<file path="config.mk">
export PLATFORM = asap7
export DESIGN_NAME = multi_cycle_ctrl
export DESIGN_NICKNAME = d
export VERILOG_FILES = /design/src/rtl/multi_cycle_ctrl.sv
export SDC_FILE = /design/constraint.sdc
export NUM_CORES = 1
export LEC_CHECK = 0
export ABC_AREA = 1
export BUFFER_PORTS_ARGS = -buffer_cell BUFx2_ASAP7_75t_R
export CORE_MARGIN = 1.5
export CORE_UTILIZATION = 44
export CORNER = BC
export CTS_CLUSTER_SIZE = 24
export DETAILED_ROUTE_END_ITERATION = 10
export GPL_TIMING_DRIVEN = 0
export PLACE_DENSITY = 0.68
export SLEW_MARGIN = 20
export SYNTH_ARGS = -nofsm -noshare
export SYNTH_HDL_FRONTEND = slang
export SYNTH_SLANG_ARGS = --single-unit
</file>
<file path="constraint.sdc">
# times in ps, capacitances in fF
create_clock -name clk_i -period 310 [get_ports clk_i]
set_input_delay 46.5 -clock clk_i [delete_from_list [all_inputs] [get_ports clk_i]]
set_output_delay 46.5 -clock clk_i [all_outputs]
set_load 0.5 [all_outputs]
</file>
<file path="src/rtl/multi_cycle_ctrl.sv">
// multi_cycle_ctrl
//   Multi-cycle sequencer for an RV32I datapath. It steps each instruction through
//   FETCH / DECODE / EXEC / MEM / WB. In DECODE it latches an opcode class, and the
//   datapath strobes are then decoded from that class. It runs the imem/dmem req/ready
//   handshakes, counts retired instructions, and parks in HALT on SYSTEM. It parks in
//   TRAP on an illegal opcode or on a bus that never answers.
//
// Ports
//   clk_i            core clock, rising edge
//   rst_i            synchronous active-high reset; forces every output low while high
//   instruction_i    IR contents, stable from DECODE until the next FETCH
//   branch_taken_i   ALU compare result, used in EXEC for branches
//   imem_ready_i     instruction memory data valid
//   dmem_ready_i     data memory access complete
//   imem_req_o       instruction fetch request
//   dmem_req_o       data memory request
//   dmem_we_o        data memory write (store), valid with dmem_req_o
//   ir_we_o          load IR
//   pc_we_o          update PC (also marks retirement)
//   pc_sel_o         00 PC+4, 01 PC+imm, 10 (rs1+imm)&~1
//   reg_we_o         register file write
//   wb_sel_o         00 ALU, 01 load data, 10 PC+4, 11 imm
//   alu_src_a_o      0 rs1, 1 PC
//   alu_src_b_o      0 rs2, 1 imm
//   instret_o        retired instruction count, wraps
//   halted_o         sticky: SYSTEM opcode reached
//   trap_o           sticky: illegal opcode or bus timeout
//   bus_err_o        sticky: trap was a bus timeout (0 = illegal opcode)
//
// state  | meaning
// FETCH  | imem_req high until imem_ready; IR loaded in the ready cycle
// DECODE | opcode classified and latched
// EXEC   | ALU operands selected; branches resolve and retire here
// MEM    | dmem_req high until dmem_ready; stores retire on ready
// WB     | register write-back, PC update, retire
// HALT   | SYSTEM reached, absorbing until reset
// TRAP   | illegal opcode or bus timeout, absorbing until reset

module multi_cycle_ctrl #(
  parameter int unsigned MEM_TIMEOUT = 16,
  parameter int unsigned INSTRET_W   = 32
) (
  input  logic                 clk_i,
  input  logic                 rst_i,
  input  logic [31:0]          instruction_i,
  input  logic                 branch_taken_i,
  input  logic                 imem_ready_i,
  input  logic                 dmem_ready_i,
  output logic                 imem_req_o,
  output logic                 dmem_req_o,
  output logic                 dmem_we_o,
  output logic                 ir_we_o,
  output logic                 pc_we_o,
  output logic [1:0]           pc_sel_o,
  output logic                 reg_we_o,
  output logic [1:0]           wb_sel_o,
  output logic                 alu_src_a_o,
  output logic                 alu_src_b_o,
  output logic [INSTRET_W-1:0] instret_o,
  output logic                 halted_o,
  output logic                 trap_o,
  output logic                 bus_err_o
);

  localparam int unsigned TMR_W = $clog2(MEM_TIMEOUT);
  localparam logic [TMR_W-1:0] TMR_LOAD = TMR_W'(MEM_TIMEOUT - 1);

  typedef enum logic [2:0] {
    S_FETCH, S_DECODE, S_EXEC, S_MEM, S_WB, S_HALT, S_TRAP
  } state_t;

  typedef enum logic [3:0] {
    C_R, C_IALU, C_LOAD, C_STORE, C_BRANCH, C_JAL, C_JALR, C_LUI, C_AUIPC
  } cls_t;

  state_t state_q, state_d;
  cls_t   cls_q, cls_d;
  logic [TMR_W-1:0]     tmr_q;
  logic [INSTRET_W-1:0] instret_q;
  logic                 bus_err_q;

  logic       imem_req, dmem_req, dmem_we, ir_we, pc_we, reg_we;
  logic       alu_src_a, alu_src_b;
  logic [1:0] pc_sel, wb_sel;
  logic       req_wait, tmr_zero, timeout_hit;

  // Only the opcode field is ever looked at.
  logic unused_instr;
  assign unused_instr = ^instruction_i[31:7];

  assign req_wait    = (state_q == S_FETCH && !imem_ready_i) ||
                       (state_q == S_MEM   && !dmem_ready_i);
  assign tmr_zero    = (tmr_q == '0);
  assign timeout_hit = req_wait && tmr_zero;

  always_ff @(posedge clk_i) begin
    if (rst_i) begin
      state_q   <= S_FETCH;
      cls_q     <= C_R;
      tmr_q     <= TMR_LOAD;
      instret_q <= '0;
      bus_err_q <= 1'b0;
    end else begin
      state_q <= state_d;
      cls_q   <= cls_d;
      // Down-counter reloads on every state change; it only runs in FETCH/MEM,
      // so in effect it restarts on entry to either wait state.
      if (state_d != state_q) begin
        tmr_q <= TMR_LOAD;
      end else if (req_wait) begin
        tmr_q <= tmr_q - TMR_W'(1);
      end
      if (pc_we) begin
        instret_q <= instret_q + INSTRET_W'(1);
      end
      if (timeout_hit) begin
        bus_err_q <= 1'b1;
      end
    end
  end

  always_comb begin
    state_d   = state_q;
    cls_d     = cls_q;
    imem_req  = 1'b0;
    dmem_req  = 1'b0;
    dmem_we   = 1'b0;
    ir_we     = 1'b0;
    pc_we     = 1'b0;
    pc_sel    = 2'b00;
    reg_we    = 1'b0;
    wb_sel    = 2'b00;
    alu_src_a = 1'b0;
    alu_src_b = 1'b0;

    case (state_q)
      S_FETCH: begin
        imem_req = 1'b1;
        if (imem_ready_i) begin
          ir_we   = 1'b1;
          state_d = S_DECODE;
        end else if (tmr_zero) begin
          state_d = S_TRAP;
        end
      end

      S_DECODE: begin
        state_d = S_EXEC;
        case (instruction_i[6:0])
          7'b0110011: cls_d = C_R;
          7'b0010011: cls_d = C_IALU;
          7'b0000011: cls_d = C_LOAD;
          7'b0100011: cls_d = C_STORE;
          7'b1100011: cls_d = C_BRANCH;
          7'b1101111: cls_d = C_JAL;
          7'b1100111: cls_d = C_JALR;
          7'b0110111: cls_d = C_LUI;
          7'b0010111: cls_d = C_AUIPC;
          7'b1110011: state_d = S_HALT;
          default:    state_d = S_TRAP;
        endcase
      end

      S_EXEC: begin
        alu_src_a = (cls_q == C_AUIPC);
        alu_src_b = !(cls_q == C_R || cls_q == C_BRANCH);
        if (cls_q == C_BRANCH) begin
          pc_we   = 1'b1;
          pc_sel  = branch_taken_i ? 2'b01 : 2'b00;
          state_d = S_FETCH;
        end else if (cls_q == C_LOAD || cls_q == C_STORE) begin
          state_d = S_MEM;
        end else begin
          state_d = S_WB;
        end
      end

      S_MEM: begin
        dmem_req = 1'b1;
        dmem_we  = (cls_q == C_STORE);
        // Ready in the terminal-count cycle still completes the access.
        if (dmem_ready_i) begin
          if (cls_q == C_LOAD) begin
            state_d = S_WB;
          end else begin
            pc_we   = 1'b1;
            state_d = S_FETCH;
          end
        end else if (tmr_zero) begin
          state_d = S_TRAP;
        end
      end

      S_WB: begin
        reg_we  = 1'b1;
        pc_we   = 1'b1;
        state_d = S_FETCH;
        case (cls_q)
          C_LOAD:        wb_sel = 2'b01;
          C_JAL, C_JALR: wb_sel = 2'b10;
          C_LUI:         wb_sel = 2'b11;
          default:       wb_sel = 2'b00;
        endcase
        case (cls_q)
          C_JAL:   pc_sel = 2'b01;
          C_JALR:  pc_sel = 2'b10;
          default: pc_sel = 2'b00;
        endcase
      end

      default: begin
        state_d = state_q;
      end
    endcase
  end

  // Reset has priority over everything, including an access in flight,
  // so every output is forced low while rst_i is high.
  assign imem_req_o  = imem_req  & ~rst_i;
  assign dmem_req_o  = dmem_req  & ~rst_i;
  assign dmem_we_o   = dmem_we   & ~rst_i;
  assign ir_we_o     = ir_we     & ~rst_i;
  assign pc_we_o     = pc_we     & ~rst_i;
  assign pc_sel_o    = rst_i ? 2'b00 : pc_sel;
  assign reg_we_o    = reg_we    & ~rst_i;
  assign wb_sel_o    = rst_i ? 2'b00 : wb_sel;
  assign alu_src_a_o = alu_src_a & ~rst_i;
  assign alu_src_b_o = alu_src_b & ~rst_i;
  assign instret_o   = rst_i ? '0 : instret_q;
  assign halted_o    = (state_q == S_HALT) & ~rst_i;
  assign trap_o      = (state_q == S_TRAP) & ~rst_i;
  assign bus_err_o   = bus_err_q & ~rst_i;

endmodule
</file>
==> summary.txt, run 1 <==
Status
  • Status: completed

Route
  • Via density: approximately 6.3
  • Max Used Layer: M5
  • # DRC: 0
  • Routed wl M3: 470 um
  • M4 routed WL: 68 um
  • Final ANT Viol Nets: 0
  • Average wire per standard cell: ~1.7 um
  • Wire length on M2: approximately 360 um
  • Routed WL: ~930 um
  • Via count: about 3.5k
  • DR pass1 iterations: 4
  • Initial DRC count: 62

STA
  • Final clock skew: roughly 4.8 ps
  • Tcrit/Tclk final: a little over nine tenths
  • Maximum clock rate: between 3000 and 4000 MHz
  • Hold Vio Cnt, Final: 0
  • Final min period: 298.8 ps
  • Final WS setup: about 11 ps
  • Slew HR: between 80% and 90%
  • Final setup TNS: 0 ps
  • Unrepaired setup endpoints after global routing: false
  • Slew at the pin with the worst max-slew slack: between 60 and 70 ps
  • Number of max-slew violations in the final report: 0
  • Final setup vio count: 0

GRT
  • Largest net degree at the start of global routing: 16
  • Vias in the first global route: ~3.3k
  • Total GRT Usage: 6.321%
  • Congestion Overflow GR: 0
  • First-pass GRT wire length: ~1.5 mm

Layout
  • Syn-to-layout area delta: 15.73%
  • FILL cells: roughly 570
  • Net count, final: a little over 500
  • Commonest non-fill, non-tap cell in the layout: NOR2x1
  • Area of the multi-input gates: 29.82 um2
  • Ant. Diodes: 0
  • Sequential cell area: around 13 um2
  • Commonest non-fill, non-tap cells in the layout: 86 x NOR2x1, 74 x BUFx2, 56 x INVx1
  • Share of layout cells above drive strength 1: between 20 and 30%

Worst setup path
  • FF-to-FF path depth: 10
  • CP Launch Point: state_q[1]
  • Reg2reg end: instret_q[23]
  • Worst EP required: around 260 ps
  • Top cell by count, worst path: BUFx2
  • Critical Path End Type: primary output
  • Arr. time, crit path: ~250 ps
  • Origin of the critical flop-to-flop path: state_q[1]
  • Critical path type: reg2out
  • CP Launch Type: flop
  • Cell breakdown of the critical path: INVx1, AND3x2, AOI21x1, NAND2x2, BUFx2, AND2x2, BUFx2
  • CP max-delay cell: DFFHQNx2
  • Crit Path Max Fanout: 10
  • Setup crit end: pc_we_o
  • Worst R2R Setup Slack: 70 ps
  • Slowest stage delay, CP: 57 ps

Power and ir drop
  • PD cells: ~12,000 nW/um2
  • Lkg Pwr: ~0.032 uW
  • Worst ir drop on vdd: 4.771 mV

Clock tree
  • Clk slew on worst S/H paths: 36 ps
  • CTS Root Cell: BUFx2
  • Clock sinks: 44
  • Worst skew pair latency: about 43 ps
  • CTS tree: built
  • H-Tree Level Count: 2
  • Clk buf depth: 2
  • CTS buffer count: 5

Synthesis
  • Synthesized flop and latch total: 44
  • Sequential area share after synthesis: ~28%
  • Post-synth cell types: 33
  • Post-Syn Instances: roughly 400
  • Synth Warn #: 1
  • Syn Nets: 448
  • Mean Syn Cell Area: ~0.11 um2
  • Post-synthesis cell area: between 40 and 50 um2

Placement
  • IO Port Bufs: 57
  • Hpwl dp: between 700 and 800 um
  • Pre-CTS setup slack: ~61 ps
  • Final estimated routing congestion in global placement: 0.5640

Floorplanning
  • Die height: around 13 um
  • Initial core utilization: a little under half
  • Top Ports: 84
  • Die ar.: ~180 um2
  • Core region area: between 100 and 150 um2
  • Rows: 37
  • Die Wd: about 13 um

Run
  • Max cap viols: 0

Worst hold path
  • Hold Path Class: in2reg
[routing by layer]
layer,up-vias,track usage [%]
M7,-,0
M6,0,0
M5,0,1.550
M4,35,1.952
M3,141,13.75
M2,1833,13.25
M1,1468,-
[worst min-delay path by stage]
stage	from	endpoint	slack [ps]	depth (start not counted)
2_1_floorplan	bus_err_q	bus_err_q	37	1
3_3_place_gp	bus_err_q	bus_err_q	38	1
3_5_place_dp	bus_err_q	bus_err_q	38	1
4_1_cts	instruction_i[6]	cls_q[0]	39	5
5_1_grt	instruction_i[6]	cls_q[0]	39	5
6_report	instruction_i[6]	cls_q[0]	39	5
[Yosys cell counts, drive strengths merged]
cell type	count	area, um2
NAND3	11	1.764
OA21	13	1.327
AND4	12	1.225
OA22	1	0.1458
BUF	14	1.137
NOR2	90	8.106
OAI21	18	2.100
DFFHQN	44	12.83
OA211	6	0.6998
OR5	2	0.2333
NAND2	36	3.441
AOI21	20	2.333
AND2	12	1.050
AO221	1	0.1458
OR2	2	0.1750
AND3	31	2.741
OR3	2	0.1895
INV	60	2.756
AO21	19	1.662
XOR2	4	0.6415
NOR3	7	1.123
AOI211	1	0.1750
AND5	2	0.2333
OR4	3	0.3062
[registers in the layout (all words and copies together) (netlist names)]
name and count:
instret_q 32, cls_q 4, tmr_q 4, state_q 3, bus_err_q 1
[metrics by stage]
step | hold slack (ps) | std cells | utilization (%) | power (uW) | instance area (um2)
after floorplan | 36.76 | 411 | - | 457.0 | 46.54
after global placement | 37.63 | 542 | 51.56 | 488.5 | 52.85
after detailed placement | 37.97 | 542 | 51.56 | 490.9 | 52.85
after CTS | 38.64 | 550 | 52.53 | 637.1 | 53.84
after global routing | 39.02 | 550 | 52.55 | 653.1 | 53.86
final | 38.72 | 550 | 52.55 | 634.8 | 53.86
[cells by family (layout without fill, tap and decap cells)]
family	after synthesis	after routing	synth area share (%)
xor+xnor	4	4	1.378
simple gates	210	210	44.24
flops	44	44	27.57
buf+inv	74	139	8.365
compound gates	79	79	18.45
[layout make-up]
class	instances	area share [%]
buffer	14	2.112
clock buffer	6	1.489
clock inverter	2	0.3519
inverter	60	5.116
multi-input combinational	293	55.36
sequential	44	23.85
tap	74	4.006
timing repair buffer	57	7.715
[critical path, delay by kind of cell, from the launching register on]
| kind | cells | cell delay, ps |
|---|---|---|
| simple gates | 3 | 71 |
| compound gates | 1 | 17 |
| buf+inv | 3 | 62 |
| flops | 1 | 57 |
[report_power, final]
part | switching (uW) | internal, uW
clock | 82.0 | 70.5
combinational | 142 | 87.6
sequential | 16.4 | 236
[what timing repair did]
action | CTS | global route
setup buffers | 0 | 0
endpoints found under the setup margin | 0 | 1
gates resized for setup | 0 | 1
hold buffers | 0 | 0
Power figures use the tool's default switching activity.
==> run 2: changes to the inputs <==
- clock period: 310 -> 330 ps (I/O delays scaled with it)
==> run 2 against run 1 <==
Net effect:
- cell count unchanged
- utilization about the same
- sequential share of layout area about the same
- clock power fell by 7%
- global-route usage did not move
- cell area barely moved
- largest power group unchanged
- highest routed layer unchanged
==> summary.txt, run 2 (synthesis results as in run 1) <==
Status
  • Status: completed

Power and ir drop
  • Tot Pwr: 595.9 uW
  • Worst ir drop on vdd: about 4.5 mV
  • PD cells: approximately 11,000 nW/um2
  • Lkg Pwr: between 0.03 and 0.04 uW

STA
  • Final WS setup: around 26 ps
  • Final clock skew: around 4.8 ps
  • Final setup TNS: 0 ps
  • Hold Vio Cnt, Final: 0
  • Final min period: 304.4 ps
  • Slew HR: between 80% and 90%
  • Number of max-slew violations in the final report: 0
  • Final setup vio count: 0
  • Maximum clock rate: 3285 MHz
  • Slew at the pin with the worst max-slew slack: between 60 and 70 ps
  • Unrepaired setup endpoints after global routing: false
  • Tcrit/Tclk final: between 90% and 100%

Worst setup path
  • Slowest stage delay, CP: 57 ps
  • Top cell by count, worst path: BUFx2
  • Worst EP required: approximately 280 ps
  • Critical path type: reg2out
  • CP Launch Type: flop
  • CP max-delay cell: DFFHQNx1
  • CP Launch Point: state_q[1]
  • Crit Path Max Fanout: 10
  • Critical Path End Type: primary output
  • Origin of the critical flop-to-flop path: state_q[1]
  • Cell breakdown of the critical path: INVx1, AND3x2, AOI21x1, NAND2x2, BUFx2, AND2x2, BUFx2
  • Arr. time, crit path: 255 ps

Layout
  • Sequential cell area: between 10 and 15 um2
  • Ant. Diodes: 0
  • Area of the multi-input gates: around 30 um2
  • FILL cells: 570
  • Commonest non-fill, non-tap cells in the layout: 86 x NOR2x1, 74 x BUFx2, 56 x INVx1
  • Syn-to-layout area delta: 15.70%
  • Largest Register: instret_q
  • Commonest non-fill, non-tap cell in the layout: NOR2x1
  • Share of layout cells above drive strength 1: between 20% and 30%
  • Finished Cell Area: roughly 54 um2
  • Biggest regs: instret_q x32, cls_q x4, tmr_q x4
  • Net count, final: ~510
  • Post-layout util: between 50% and 60%
  • Flip-flop count of the largest register after layout: 32

Clock tree
  • Worst skew pair latency: roughly 43 ps
  • Setup bufs post-CTS: 0
  • Clk slew on worst S/H paths: between 30 and 40 ps
  • Clk buf depth: 2
  • CTS tree: built
  • Clock sinks: 44
  • CTS buffer count: 5
  • Hold-fix buffers, CTS: 0
  • CTS resizes: 0
  • H-Tree Level Count: 2
  • CTS Root Cell: BUFx2

Route
  • # DRC: 0
  • Routed WL: 925 um
  • Via count: approximately 3.5k
  • DR pass1 iterations: 3
  • Final ANT Viol Nets: 0
  • Average wire per standard cell: around 1.7 um
  • Via density: 6.305
  • Initial DRC count: just over 60

Floorplanning
  • Core region area: 102.5 um2
  • Top Ports: 84
  • Die height: about 13 um
  • Initial core utilization: between 40% and 50%
  • Rows: 37
  • Die Wd: 13.28 um
  • Die ar.: 176.5 um2

Placement
  • Placed instance area: approximately 53 um2
  • Pre-CTS setup slack: approximately 78 ps
  • IO Port Bufs: 57
  • Hpwl dp: approximately 770 um
  • Final estimated routing congestion in global placement: 0.5640

Worst hold path
  • Hold Path Class: reg2reg
  • Hold Startpoint: bus_err_q

GRT
  • First-pass GRT wire length: between 1.5 and 2 mm
  • Vias in the first global route: roughly 3.3k
  • Congestion Overflow GR: 0
  • Total GRT Usage: 6.321%
  • Largest net degree at the start of global routing: 16

Run
  • Max cap viols: 0
-- run 2: cell types whose count changed in the layout (fill, tap and decap cells not counted) --
cell      delta
DFFHQNx2     -1
DFFHQNx1     +1
-- run 2: layer usage --
layer	routed length [um]	vias to the layer above	track usage (%)	share of wire (%)
M1	-	1468	-	-
M2	361	1830	13.25	39
M3	471	135	13.75	51
M4	66	35	1.952	7.1
M5	26	0	1.550	2.8
M6	0	0	0	0
M7	0	-	0	0
-- run 2: final cells by class --
class	instances	share of cell area, %
sequential	44	23.83
multi-input combinational	293	55.38
buffer	14	2.112
clock buffer	6	1.489
clock inverter	2	0.3520
inverter	60	5.118
tap	74	4.008
timing repair buffer	57	7.717
-- run 2: final timing paths --
path,end,slack (ps),depth (start not counted)
worst min register to register,bus_err_q,40,1
worst min-delay path,bus_err_q,40,1
worst max-delay path,pc_we_o,26,7
worst max register to register,instret_q[23],88,10
-- run 2: per-stage QoR --
stage,cells,hold WS [ps]
3_5_place_dp,542,37.97
6_report,550,39.90
5_1_grt,550,41.42
4_1_cts,550,39.97
3_3_place_gp,542,37.63
2_1_floorplan,411,36.76
-- run 2: report_power, final --
part	leakage, uW	switching [uW]	internal [uW]
Sequential	0.00709	15.4	221
Clock	0.000821	77.1	66.2
Combinational	0.0242	134	82.3
-- run 2: critical path: cells and delay by family (launching register included) --
family | cells | cell delay (ps)
flops | 1 | 57
buf+inv | 3 | 64
compound gates | 1 | 17
simple gates | 3 | 72
==> run 3: changes to the inputs <==
- PLACE_DENSITY: 0.68 -> default
- PLACE_DENSITY_LB_ADDON: default -> 0.25
==> run 3 against run 2 <==
Net effect:
- worst setup slack improved by 3.7 ps
- cell area unchanged
- hold slack got worse by 0.40 ps
- die area unchanged
- largest cell class unchanged
- via count increased by 1.9%
- count of clock-buffer cells in the layout increased by 2
- routed wire length increased by 0.76%
- fmax increased by 1.2%
- register-to-register slack about the same
==> summary.txt, run 3 (synthesis results as in run 1) <==
Worst setup path
  • Cell breakdown of the critical path: INVx1, AND3x2, AOI21x1, NAND2x2, BUFx2, AND2x2, BUFx2
  • Critical path type: reg2out
  • CP Launch Type: flop
  • Top cell by count, worst path: BUFx2
  • Critical Path End Type: primary output
  • CP max-delay cell: DFFHQNx1
  • FF-to-FF path depth: 10
  • Worst EP required: ~280 ps
  • Arr. time, crit path: about 250 ps
  • Crit Path Max Fanout: 10
  • Slowest stage delay, CP: about 55 ps

Floorplanning
  • Rows: 37
  • Top Ports: between 80 and 90
  • Initial core utilization: a little under half
  • Die height: 13.28 um
  • Die ar.: approximately 180 um2
  • Core region area: 102.5 um2
  • Die Wd: between 10 and 15 um

Layout
  • Commonest non-fill, non-tap cells in the layout: 86 x NOR2x1, 75 x BUFx2, 56 x INVx1
  • Commonest non-fill, non-tap cell in the layout: NOR2x1
  • Net count, final: approximately 500
  • Ant. Diodes: 0
  • FILL cells: slightly below 600
  • Share of layout cells above drive strength 1: between 20% and 30%
  • Largest Register: instret_q
  • Biggest regs: instret_q x32, cls_q x4, tmr_q x4
  • Post-layout util: a little over half
  • Flip-flop count of the largest register after layout: 32
  • Syn-to-layout area delta: 15.70%
  • Finished Cell Area: 53.84 um2

STA
  • Final min period: 300.7 ps
  • Slew at the pin with the worst max-slew slack: just over 60 ps
  • Final setup TNS: 0 ps
  • Slew HR: about four fifths
  • Number of max-slew violations in the final report: 0
  • Hold Vio Cnt, Final: 0
  • Final setup vio count: 0
  • Maximum clock rate: 3325 MHz
  • Final WS setup: a little under 30 ps
  • Tcrit/Tclk final: 91.13%
  • Final clock skew: 4.498 ps
  • Unrepaired setup endpoints after global routing: false

Route
  • DR pass1 iterations: 4
  • Via density: about 6.4
  • Via count: 3,533
  • Routed WL: roughly 930 um
  • # DRC: 0
  • Final ANT Viol Nets: 0
  • Routed wl M3: between 400 and 500 um
  • Wire length on M2: about 370 um
  • Average wire per standard cell: 1.695 um
  • Initial DRC count: 32
  • M4 routed WL: 73 um

Placement
  • Pre-CTS setup slack: 77.65 ps
  • Placed instance area: between 50 and 60 um2
  • Hpwl dp: just under 800 um
  • Final estimated routing congestion in global placement: around 0.57
  • IO Port Bufs: 57

Clock tree
  • Clock sinks: between 40 and 50
  • CTS resizes: 0
  • Hold-fix buffers, CTS: 0
  • Setup bufs post-CTS: 0
  • CTS tree: built
  • CTS buffer count: 5
  • H-Tree Level Count: 2
  • CTS Root Cell: BUFx2
  • Clk slew on worst S/H paths: ~29 ps
  • Clk buf depth: 2
  • Worst skew pair latency: roughly 42 ps

GRT
  • Vias in the first global route: approximately 3.3k
  • Largest net degree at the start of global routing: 14
  • Global routing usage on M3: 13.66%
  • Global routing's busiest layer: M2
  • M2 Use GR: a little over an eighth
  • First-pass GRT wire length: 1.537 mm
  • Congestion Overflow GR: 0
  • Total GRT Usage: 6.462%
  • M4 global-route usage: under 10%

Power and ir drop
  • Worst ir drop on vdd: 3.114 mV
  • PD cells: around 11,000 nW/um2
  • Lkg Pwr: between 0.03 and 0.04 uW

Worst hold path
  • Hold Path Class: reg2reg
  • Hold path depth: 1

Status
  • Status: completed

Run
  • Max cap viols: 0
## run 3: report_power, final
part           total, uW  internal [uW]  switching, uW
Sequential           236            221           15.3
Clock                140           72.0           68.4
Combinational        217           82.4            135
## run 3: worst paths after layout
check | startpoint | endpoint | slack (ps)
worst min register to register | bus_err_q | bus_err_q | 40
worst min-delay path | bus_err_q | bus_err_q | 40
worst max register to register | state_q[1] | instret_q[23] | 89
worst max-delay path | state_q[1] | pc_we_o | 29
## run 3: area by class of cell
type | count | area [um2] | share of cell area (%)
clock buffers | 8 | 0.9914 | 1.841
flip-flops and latches | 44 | 12.83 | 23.83
well taps | 74 | 2.158 | 4.008
multi-input cells | 293 | 29.82 | 55.38
inverters | 60 | 2.756 | 5.118
repair buffers | 57 | 4.155 | 7.717
plain buffers | 14 | 1.137 | 2.112
## run 3: per-stage QoR
step	instances	power (uW)	hold slack, ps
6_report	550	593.6	39.50
5_1_grt	550	610.7	41.34
4_1_cts	550	595.0	39.65
3_5_place_dp	542	461.0	38.21
3_3_place_gp	542	459.0	37.61
2_1_floorplan	411	429.3	36.76
## run 3: layer usage
| layer | part of all wire, % | vias to the layer above |
|---|---|---|
| M7 | 0 | - |
| M1 | - | 1468 |
| M6 | 0 | 0 |
| M3 | 49 | 163 |
| M4 | 7.8 | 39 |
| M5 | 3.4 | 0 |
| M2 | 39 | 1863 |
## run 3: worst max-delay path, delay by kind of cell, from the launching register on
kind	cells	cell delay, ps
buffers and inverters	3	64
AO/OA/AOI/OAI	1	16
AND/OR/NAND/NOR	3	72
flip-flops	1	55
